### src/rtl/fsm_add_decoder.sv
// Delta decoder: rebuilds unsigned samples from framed seed+delta streams by running accumulation.
// Build option FSM_ADD_SAT_EN clamps out-of-range reconstructions instead of wrapping them.
module fsm_add_decoder #(
    parameter int W  = 8,
    parameter int CW = 3
) (
    input  logic          clock,
    input  logic          reset,
    input  logic [CW-1:0] sin,
    input  logic          in_valid,
    output logic          in_ready,
    input  logic [W-1:0]  in_data,
    output logic          out_valid,
    input  logic          out_ready,
    output logic [W-1:0]  out_data,
    output logic          out_last,
    output logic          ovf
);

    typedef enum logic {SEED = 1'b0, RUN = 1'b1} state_t;

    state_t              state_p1, state_nxt;
    logic [W-1:0]        acc_p1, acc_nxt;
    logic [CW-1:0]       cnt_p1, cnt_nxt;
    logic [CW-1:0]       len_p1, len_nxt;
    logic [CW-1:0]       cnt_inc_p0;
    logic                accept_p0;
    logic signed [W+1:0] sum_p0;
    logic [W-1:0]        out_data_nxt;
    logic                out_valid_nxt, out_last_nxt, ovf_nxt;

    function automatic logic out_of_range(input logic signed [W+1:0] s);
        return (s < 0) || (s > $signed({2'b00, {W{1'b1}}}));
    endfunction

    function automatic logic [W-1:0] fit(input logic signed [W+1:0] s);
`ifdef FSM_ADD_SAT_EN
        if (s < 0)
            return '0;
        if (out_of_range(s))
            return '1;
`endif
        return s[W-1:0];
    endfunction

    assign in_ready   = !out_valid || out_ready;
    assign accept_p0  = in_valid && in_ready;
    assign cnt_inc_p0 = cnt_p1 + CW'(1);
    // Two guard bits hold both the carry above 2^W-1 and the sign below 0.
    assign sum_p0     = $signed({2'b00, acc_p1}) + $signed({{2{in_data[W-1]}}, in_data});

    always_ff @(posedge clock) begin
        if (reset)
            state_p1 <= SEED;
        else
            state_p1 <= state_nxt;
    end

    always_comb begin
        state_nxt = state_p1;
        if (accept_p0) begin
            if (state_p1 == SEED)
                state_nxt = (sin == '0) ? SEED : RUN;
            else if (cnt_inc_p0 == len_p1)
                state_nxt = SEED;
        end
    end

    always_comb begin
        acc_nxt       = acc_p1;
        cnt_nxt       = cnt_p1;
        len_nxt       = len_p1;
        out_data_nxt  = out_data;
        out_last_nxt  = out_last;
        ovf_nxt       = ovf;
        out_valid_nxt = out_valid && !out_ready;
        if (accept_p0) begin
            out_valid_nxt = 1'b1;
            if (state_p1 == SEED) begin
                acc_nxt      = in_data;
                out_data_nxt = in_data;
                len_nxt      = sin;
                cnt_nxt      = '0;
                out_last_nxt = (sin == '0);
            end else begin
                acc_nxt      = fit(sum_p0);
                out_data_nxt = fit(sum_p0);
                cnt_nxt      = cnt_inc_p0;
                out_last_nxt = (cnt_inc_p0 == len_p1);
                ovf_nxt      = ovf || out_of_range(sum_p0);
            end
        end
    end

    // Output stage: one registered sample, held while downstream stalls.
    always_ff @(posedge clock) begin
        if (reset) begin
            acc_p1    <= '0;
            cnt_p1    <= '0;
            len_p1    <= '0;
            out_data  <= '0;
            out_last  <= 1'b0;
            out_valid <= 1'b0;
            ovf       <= 1'b0;
        end else begin
            acc_p1    <= acc_nxt;
            cnt_p1    <= cnt_nxt;
            len_p1    <= len_nxt;
            out_data  <= out_data_nxt;
            out_last  <= out_last_nxt;
            out_valid <= out_valid_nxt;
            ovf       <= ovf_nxt;
        end
    end

endmodule

### config.mk
export PLATFORM = asap7
export DESIGN_NAME = fsm_add_decoder
export DESIGN_NICKNAME = d
export VERILOG_FILES = /design/src/rtl/fsm_add_decoder.sv
export SDC_FILE = /design/constraint.sdc
export NUM_CORES = 1
export LEC_CHECK = 0
export ABC_AREA = 1
export BUFFER_PORTS_ARGS = -buffer_cell BUFx2_ASAP7_75t_R
export CORE_ASPECT_RATIO = 1.5
export CORE_MARGIN = 0.5
export CORE_UTILIZATION = 40
export CORNER = TC
export DETAILED_ROUTE_END_ITERATION = 7
export SYNTH_ARGS = -nofsm -noshare
export SYNTH_HDL_FRONTEND = slang
export SYNTH_SLANG_ARGS = --single-unit
### constraint.sdc
# times in ps, capacitances in fF
create_clock -name clock -period 470 [get_ports clock]
set_input_delay 94 -clock clock [delete_from_list [all_inputs] [get_ports clock]]
set_output_delay 94 -clock clock [all_outputs]
set_load 0.5 [all_outputs]
==> results of run 1 <==
## cell usage in the layout (no fill, tap or decap), drive strengths merged
| master | count |
|---|---|
| AND2 | 7 |
| XOR2 | 10 |
| NAND3 | 1 |
| NAND2 | 21 |
| DFFHQN | 18 |
| OAI22 | 2 |
| FA | 1 |
| OA211 | 2 |
| AO21 | 2 |
| AOI211 | 1 |
| AO32 | 1 |
| BUF | 29 |
| OR3 | 1 |
| AOI21 | 16 |
| OAI21 | 11 |
| INV | 31 |
| AO22 | 3 |
| AOI22 | 7 |
| XNOR2 | 5 |
| OA21 | 6 |
| OR4 | 1 |
| NOR2 | 19 |
| AND3 | 4 |
| AO221 | 1 |
## worst max-delay path by stage
stage / start / to / slack (ps) / cells past startpoint
floorplan: in_data[0] / ovf / 181 / 11
global placement: out_ready / state_p1 / 130 / 9
detailed placement: out_ready / state_p1 / 128 / 9
CTS: out_valid / state_p1 / 180 / 8
global route: out_valid / state_p1 / 172 / 8
finish: out_valid / state_p1 / 184 / 8
## kinds of logic (layout without fill, tap and decap cells)
group / after synthesis / in the layout
flip-flops: 18 / 18
XOR/XNOR: 15 / 15
buffers and inverters: 38 / 60
AND/OR/NAND/NOR: 54 / 54
AO/OA/AOI/OAI: 52 / 52
adder cells (fa/ha/maj): 1 / 1
## flip-flops by register name, summed over array words and instances (netlist names)
name       flops
state_p1       1
ovf            1
len_p1         3
cnt_p1         3
acc_p1         8
out_last       1
out_valid      1
## per-stage QoR
step                  util  total power [uW]  instance area, um2  setup WS [ps]  hold WS, ps
detailed placement  0.4683             102.8               24.79          128.5        61.87
CTS                 0.4725             122.6               25.00          179.6        62.20
floorplan                -             94.90               21.62          180.6        59.89
global route        0.4725             125.7               25.00          171.5        64.10
finish              0.4725             121.3               25.00          184.3        61.15
global placement    0.4683             102.5               24.79          130.3        62.09
## per-layer routing
| layer | routed length [um] | track usage | share of wire |
|---|---|---|---|
| M3 | 221 | 0.1777 | 0.57 |
| M5 | 8 | 0.02121 | 0.021 |
| M6 | 0 | 0 | 0 |
| M7 | 0 | 0 | 0 |
| M2 | 143 | 0.1458 | 0.37 |
| M4 | 16 | 0.01378 | 0.041 |
## layout make-up
class                      instances  area [um2]
multi-input combinational        122       14.16
inverter                          31       1.560
sequential                        18       5.249
timing repair buffer              26       1.895
tap                               66       1.925
fill                             306       27.92
clock buffer                       3      0.2187
## power by group
| group | total, uW | internal (uW) | switching [uW] |
|---|---|---|---|
| sequential | 53.1 | 49.4 | 3.68 |
| clock | 20.7 | 6.69 | 14.0 |
| combinational | 47.5 | 20.4 | 27.1 |
==> flow_summary_export.csv, run 1 <==
group,metric,value,unit
layout,diodes,0,
clock_network,post-cts-setup-buffer-count,0,
global_route,grtUsageTotal,0.07524,
floorplan,fp.dieW,7.003,um
layout,area_growth_syn_to_layout,15.64,%
logic_synthesis,synth_cell_types,32,
pwr,power_density,4852,nW/um2
clock_network,cts_made_buffers,3,
timing,slew_violations,0,
logic_synthesis,synth_async_sr_flop_share,0,
setup_path,r2r_setup_slack,184,ps
setup_path,crit_path_cell_trace,"NOR2x2, INVx4, NAND2x2, NOR2x2, INVx4, NOR2x2, AOI22x1, AND3x2",
logic_synthesis,synth_xor_area_frac,0.1113,
route,postRouteAntennaNets,0,
global_route,first_global_vias,1561,
setup_path,path_delay_family,"simple AND/OR/NAND/NOR gates",
logic_synthesis,ys_ff_latch,18,
worst_hold_path,worstHoldEndpoint,"len_p1[1]",
setup_path,crit_top_cell,"NOR2x2",
logic_synthesis,synthMostInstantiatedCell,"INVx1",
setup_path,path_max_fanout,15,
worst_hold_path,min-delay-start,"len_p1[1]",
floorplan,die_area,70.07,um2
clock_network,cts_tree,"built",
place,dpl.cell_count,263,
global_route,grt_max_degree,16,
pwr,p_leak,0.01970,uW
layout,stdcell_count,266,
route,num_vias,1487,
setup_path,required,507,ps
logic_synthesis,ys_seq_area_frac,0.2428,
logic_synthesis,synth_top_area_share,0.2428,
flow_run,drv_cap,0,
logic_synthesis,synth-simple-area-share,0.2421,
timing,period_needed,285.7,ps
floorplan,start_util,0.4085,
global_route,grt_pass1_wl,666,um
setup_path,crit_slowest_cell,"DFFHQNx1",
floorplan,die_h,10.01,um
timing,timing.fmax,3500,MHz
setup_path,regToRegEndpoint,"state_p1",
clock_network,cts.sinks,18,
setup_path,worst_setup_path_start_kind,"flip-flop",
clock_network,ctsResizeCount,0,
route,routedWlPerCell,1.466,um
timing,worst_pin_slew,84.00,ps
pwr,peakVddDrop,0.9957,mV
floorplan,io_pins,27,
timing,slew_headroom,0.7375,
route,via_per_inst,5.590,
setup_path,crit_arrival,322,ps
setup_path,crit_path_end_kind,"flip-flop",
worst_hold_path,hp-class,"reg2reg",
timing,setup_viol,0,
layout,nets,218,
route,drtIter0Drc,15,
setup_path,r2r_start,"out_valid",
place,place_hpwl,323.5,um
timing,hold_viol,0,
clock_network,clockRootBuffer,"BUFx2",
floorplan,core_area,52.93,um2
clock_network,clock_latency,45,ps
logic_synthesis,synth_top_area_cell,"DFFHQNx1",
logic_synthesis,synthAdderAreaFrac,0.009440,
layout,drive_above_1_share,0.3850,
floorplan,num_rows,33,
clock_network,h-tree-depth,1,
route,wl,390,um
logic_synthesis,synthTopCellsByCount,"INVx1 (21), NAND2x1 (19), DFFHQNx1 (18)",
logic_synthesis,synth_comb_area_leader,"compound AO/OA/AOI/OAI gates",
logic_synthesis,synth_compound_area_frac,0.2920,
setup_path,path_buf_inv,2,
clock_network,cts.clk_slew.worst_paths,31,ps
logic_synthesis,netlist_area,21.62,um2
place,place_congestion,0.5213,
logic_synthesis,synth_nets,194,
logic_synthesis,syn_avg_cell_area,0.1215,um2
place,portBuffers,26,
setup_path,r2r_cells,8,
logic_synthesis,synth_ff_type,"DFFHQNx1",
logic_synthesis,ys_warn_count,1,
worst_hold_path,holdPathStages,1,
setup_path,crit_path_max_incr_delay,66,ps
clock_network,ctsHoldBuffers,0,
setup_path,critPathKind,"reg2reg",
timing,setup_tns,0,ps
timing,finalCritPeriodShare,0.6079,
clock_network,cts_buffer_depth,2,
timing,clock_skew,3.363,ps
route,firstDrtPassIters,2,
logic_synthesis,synthTopCellsByArea,"DFFHQNx1 (24%), AOI21x1 (8.6%), NAND2x1 (7.7%)",
global_route,grt_overflow_total,0,
logic_synthesis,synthCells,178,
timing,rsz0062_at_grt,"no",
outcome,outcome,"completed",
route,drc,0,
Note: power is estimated with default switching activity, not from simulation.
==> inputs of run 2 (changes only) <==
==> constraint.sdc (replaced) <==
# times in ps, capacitances in fF
create_clock -name clock -period 260 [get_ports clock]
set_input_delay 52 -clock clock [delete_from_list [all_inputs] [get_ports clock]]
set_output_delay 52 -clock clock [all_outputs]
set_load 0.5 [all_outputs]
==> run 2 against run 1 <==
Utilization rose by 1.6 points. Clock skew rose by 0.87 ps. Sequential cell count did not move. Fmax rose by 15%. Global-route usage fell by 0.18 points. Hold slack got worse by 35 ps. Clock-buffer cell count rose by 1. Cell count rose by 3.4%. Sequential power rose by 80%. Via count rose by 5.9%. Setup slack got worse by 170 ps.
==> flow_summary_export.csv, run 2 (synthesis results as in run 1) <==
group,metric,value,unit
route,firstDrtPassIters,2,
pwr,peakVddDrop,1.833,mV
timing,slew_headroom,0.7399,
route,via_per_inst,5.724,
place,place_congestion,0.5319,
route,postRouteAntennaNets,0,
route,routedWlPerCell,1.418,um
timing,finalCritPeriodShare,0.9528,
layout,utilization,0.4882,
setup_path,regToRegEndpoint,"acc_p1[4]",
clock_network,ctsHoldBuffers,0,
outcome,outcome,"completed",
pwr,p_leak,0.02096,uW
pwr,combPwrFrac,0.386,
clock_network,clockRootBuffer,"BUFx2",
global_route,grt_max_degree,12,
setup_path,crit_slowest_cell,"DFFHQNx1",
global_route,grtUsageTotal,0.07344,
worst_hold_path,min-delay-start,"sin[1]",
place,portBuffers,26,
floorplan,start_util,0.4085,
setup_path,r2r_setup_slack,12,ps
floorplan,fp.dieW,7.003,um
setup_path,critPathKind,"reg2reg",
timing,slew_violations,0,
setup_path,path_buf_inv,2,
timing,period_needed,247.7,ps
clock_network,cts.clk_slew.worst_paths,35,ps
setup_path,crit_path_end_kind,"flip-flop",
setup_path,required,300,ps
layout,layout_common_cells,"BUFx2 (29), INVx1 (20), NAND2x1 (19)",
clock_network,cts_tree,"built",
flow_run,drv_cap,0,
clock_network,h-tree-depth,1,
timing,timing.fmax,4036,MHz
clock_network,clock_latency,47,ps
pwr,pwr-share-clk,0.203,
global_route,grt_pass1_wl,657,um
floorplan,num_rows,33,
route,drc,0,
pwr,switching_share,0.3630,
place,post-place-ws,1.074,ps
pwr,power.net_switching,84.37,uW
setup_path,r2r_start,"out_valid",
worst_hold_path,worstHoldEndpoint,"len_p1[1]",
layout,regMostFlops,"acc_p1",
pwr,power_density,8996,nW/um2
pwr,fin_total_pwr,232.4,uW
floorplan,die_h,10.01,um
timing,hold_viol,0,
setup_path,r2r_cells,8,
route,drtIter0Drc,50,
clock_network,cts_buffer_depth,2,
route,num_vias,1574,
place,dpl.cell_count,271,
layout,stdcell_count,275,
timing,finalWorstSetupSlack,12.26,ps
worst_hold_path,hp-class,"in2reg",
clock_network,cts.sinks,18,
setup_path,crit_top_cell,"NOR2x2",
floorplan,io_pins,27,
global_route,first_global_vias,1555,
setup_path,path_max_fanout,7,
setup_path,crit_path_cell_trace,"NOR2x2, INVx4, NAND2x2, NOR2x2, INVx2, AO21x1, AOI21x1, OA21x2",
clock_network,post-cts-setup-buffer-count,0,
pwr,power_frac_seq,0.411,
timing,setup_tns,0,ps
timing,clock_skew,4.232,ps
layout,area_growth_syn_to_layout,19.49,%
pwr,intPower,148.0,uW
timing,worst_pin_slew,83.23,ps
setup_path,crit_path_max_incr_delay,68,ps
layout,reg_top3,"acc_p1 (8), cnt_p1 (3), len_p1 (3)",
layout,layout_commonest_cell,"BUFx2",
global_route,grt_overflow_total,0,
route,wl,390,um
layout,drive_above_1_share,0.4163,
clock_network,cts_made_buffers,3,
timing,rsz0062_at_grt,"no",
floorplan,core_area,52.93,um2
setup_path,crit_arrival,288,ps
place,place_hpwl,312.6,um
layout,diodes,0,
setup_path,worst_setup_path_start_kind,"flip-flop",
layout,largest_reg_flops,8,
worst_hold_path,holdPathStages,3,
layout,nets,226,
setup_path,path_delay_family,"flip-flops",
timing,setup_viol,0,
floorplan,die_area,70.07,um2
-- run 2: through the flow --
stage          area [um2]  hold slack, ps
3_5_place_dp        25.49           62.69
5_1_grt             25.84           22.43
2_1_floorplan       21.62           58.68
6_report            25.84           25.68
3_3_place_gp        25.49           61.73
4_1_cts             25.82           24.60
-- run 2: worst max path at each step --
stage / startpoint / depth (start not counted) / endpoint / slack (ps)
floorplan: acc_p1[1] / 10 / ovf / 7
global placement: in_data[0] / 12 / ovf / 2
detailed placement: in_data[0] / 12 / ovf / 1
CTS: acc_p1[1] / 10 / ovf / 12
global route: out_valid / 8 / acc_p1[4] / 1
finish: out_valid / 8 / acc_p1[4] / 12
-- run 2: area by class of cell --
type                    instances  area, um2
flip-flops and latches         18      5.249
multi-input cells             122      14.16
fillers                       305      27.09
well taps                      66      1.925
inverters                      31      1.575
repair buffers                 34      2.595
clock buffers                   4     0.3353
-- run 2: per-layer routing --
metal | global-route usage | up-vias | wire, um
M1 | - | 634 | -
M2 | 0.1507 | 871 | 152
M3 | 0.1663 | 57 | 211
M4 | 0.01678 | 12 | 18
M5 | 0.01747 | 0 | 7
M6 | 0 | 0 | 0
M7 | 0 | - | 0
-- run 2: worst min-delay path, delay by kind of cell --
| kind | cells | cell delay [ps] |
|---|---|---|
| buffers and inverters | 1 | 17 |
| and+or+nand+nor | 1 | 11 |
| AOI/OAI and AO/OA | 1 | 10 |
-- run 2: repair_timing --
item / in CTS / in global routing
hold endpoints to repair: 0 / 0
endpoints found under the setup margin: 0 / 1
gates resized for setup: 0 / 1
-- run 2: power by group through the flow --
stage	registers [uW]	clock network, uW	logic [uW]
after floorplan	98.1	0	73.4
after global placement	98.9	0	89.4
after detailed placement	99.1	0	89.9
after CTS	95.5	48.2	90.3
after global routing	96.0	50.5	94.3
final	95.5	47.1	89.8
==> inputs of run 3 (changes only) <==
--- a/config.mk
+++ b/config.mk
@@ -7,11 +7,14 @@
 export LEC_CHECK = 0
 export ABC_AREA = 1
 export BUFFER_PORTS_ARGS = -buffer_cell BUFx2_ASAP7_75t_R
+export CAP_MARGIN = 10
 export CORE_ASPECT_RATIO = 1.5
 export CORE_MARGIN = 0.5
 export CORE_UTILIZATION = 40
 export CORNER = TC
 export DETAILED_ROUTE_END_ITERATION = 7
+export PLACE_DENSITY_LB_ADDON = 0.08
+export SLEW_MARGIN = 20
 export SYNTH_ARGS = -nofsm -noshare
 export SYNTH_HDL_FRONTEND = slang
 export SYNTH_SLANG_ARGS = --single-unit
==> run 3 against run 2 <==
Sequential share of layout area is 0.057 points lower. Sequential power is essentially flat. Hold slack lost 0.84 ps. Critical path depth increased by 2. Clock skew down 0.80 ps. Non-clock buffer count grew 1. Routed wire length rose by 0.26%. Die area is the same. Largest power group unchanged. Highest routed layer unchanged.
==> flow_summary_export.csv, run 3 (synthesis results as in run 1) <==
group,metric,value,unit
floorplan,die_area,70.07,um2
route,drtIter0Drc,8,
timing,worst_pin_slew,77.46,ps
layout,largest_reg_flops,8,
timing,setup_viol,0,
flow_run,drv_cap,0,
floorplan,io_pins,27,
clock_network,clockRootBuffer,"BUFx2",
timing,slew_headroom,0.7579,
clock_network,cts.sinks,18,
pwr,pwr-share-clk,0.203,
route,drc,0,
layout,layout_commonest_cell,"BUFx2",
layout,regMostFlops,"acc_p1",
timing,whs,24.84,ps
timing,period_needed,243.8,ps
setup_path,worst_setup_path_start_kind,"flip-flop",
clock_network,post-cts-setup-buffer-count,0,
clock_network,ctsHoldBuffers,0,
timing,finalCritPeriodShare,0.9378,
global_route,grtUsageTotal,0.07501,
setup_path,crit_path_end_kind,"flip-flop",
route,num_vias,1549,
route,postRouteAntennaNets,0,
timing,finalWorstSetupSlack,16.18,ps
floorplan,num_rows,33,
layout,diodes,0,
worst_hold_path,hp-class,"in2reg",
place,portBuffers,26,
pwr,switching_share,0.3626,
pwr,power_frac_seq,0.410,
place,place_congestion,0.5044,
layout,fill_cells,306,
clock_network,ctsResizeCount,0,
layout,layout_common_cells,"BUFx2 (29), INVx1 (21), NAND2x1 (19)",
global_route,grt_pass1_wl,658,um
layout,area_growth_syn_to_layout,19.83,%
timing,rsz0062_at_grt,"no",
setup_path,crit_arrival,280,ps
layout,nets,227,
pwr,combPwrFrac,0.387,
layout,reg_top3,"acc_p1 (8), cnt_p1 (3), len_p1 (3)",
global_route,first_global_vias,1599,
floorplan,core_area,52.93,um2
pwr,peakVddDrop,1.412,mV
route,routedWlPerCell,1.417,um
layout,drive_above_1_share,0.4143,
setup_path,critPathKind,"reg2reg",
outcome,outcome,"completed",
floorplan,fp.dieW,7.003,um
setup_path,path_max_fanout,3,
clock_network,clock_latency,47,ps
setup_path,required,296,ps
pwr,power_density,8986,nW/um2
timing,timing.fmax,4101,MHz
clock_network,cts.clk_slew.worst_paths,35,ps
pwr,intPower,148.4,uW
floorplan,start_util,0.4085,
global_route,grt_max_degree,12,
route,wl,391,um
pwr,power.net_switching,84.42,uW
timing,slew_violations,0,
route,firstDrtPassIters,2,
pwr,p_leak,0.02103,uW
place,post-place-ws,-1.109,ps
clock_network,cts_tree,"built",
timing,hold_viol,0,
floorplan,die_h,10.01,um
clock_network,h-tree-depth,1,
place,place_hpwl,326.1,um
global_route,grt_overflow_total,0,
clock_network,cts_buffer_depth,2,
clock_network,cts_made_buffers,3,
timing,clock_skew,3.437,ps
route,via_per_inst,5.612,
run 3: metrics by stage:
stage               std cells  instance area (um2)  power [uW]    util  setup TNS, ps
floorplan                 178                21.62       171.5       -              0
global placement          272                25.57       189.2  0.4832              0
detailed placement        272                25.57       189.8  0.4832         -1.109
CTS                       276                25.91       234.4  0.4895              0
global route              276                25.91       241.0  0.4895              0
finish                    276                25.91       232.8  0.4895              0
run 3: critical path, stage by stage (launching register included):
cell and delay, ps:
DFFHQNx1 59, INVx1 24, FAx1 29, BUFx3 27, AOI21x1 16, OAI21x1 15
NOR2x1 13, OAI21x1 11, NAND2x1 15, AOI21x1 12, NOR2x1 12
run 3: layout make-up:
class	instances	area, um2	area share
Timing Repair Buffer	35	2.683	0.1035
Multi-Input combinational cell	122	14.16	0.5464
Inverter	31	1.560	0.06021
Clock buffer	4	0.3353	0.01294
Tap cell	66	1.925	0.07428
Sequential cell	18	5.249	0.2026
run 3: metal layers:
metal / global-route usage / part of all wire / vias up / wire, um
M6: 0 / 0 / 0 / 0
M1: - / - / 636 / -
M4: 0.01498 / 0.043 / 20 / 17
M5: 0.02183 / 0.028 / 0 / 11
M7: 0 / 0 / - / 0
M3: 0.1768 / 0.56 / 60 / 219
M2: 0.1440 / 0.37 / 833 / 143
run 3: worst paths after layout:
check	slack, ps	end	startpoint	cells after the start
max	16	ovf	acc_p1[1]	10
min	25	len_p1[1]	sin[1]	3
max reg2reg	16	ovf	acc_p1[1]	10
min reg2reg	61	len_p1[1]	len_p1[1]	1
run 3: power groups by stage:
stage               combinational [uW]  sequential, uW  clock, uW
global placement                  90.2            98.9          0
finish                            90.1            95.4       47.2
detailed placement                90.6            99.1          0
CTS                               90.9            95.5       48.0
global route                      94.9            95.9       50.3
floorplan                         73.4            98.1          0
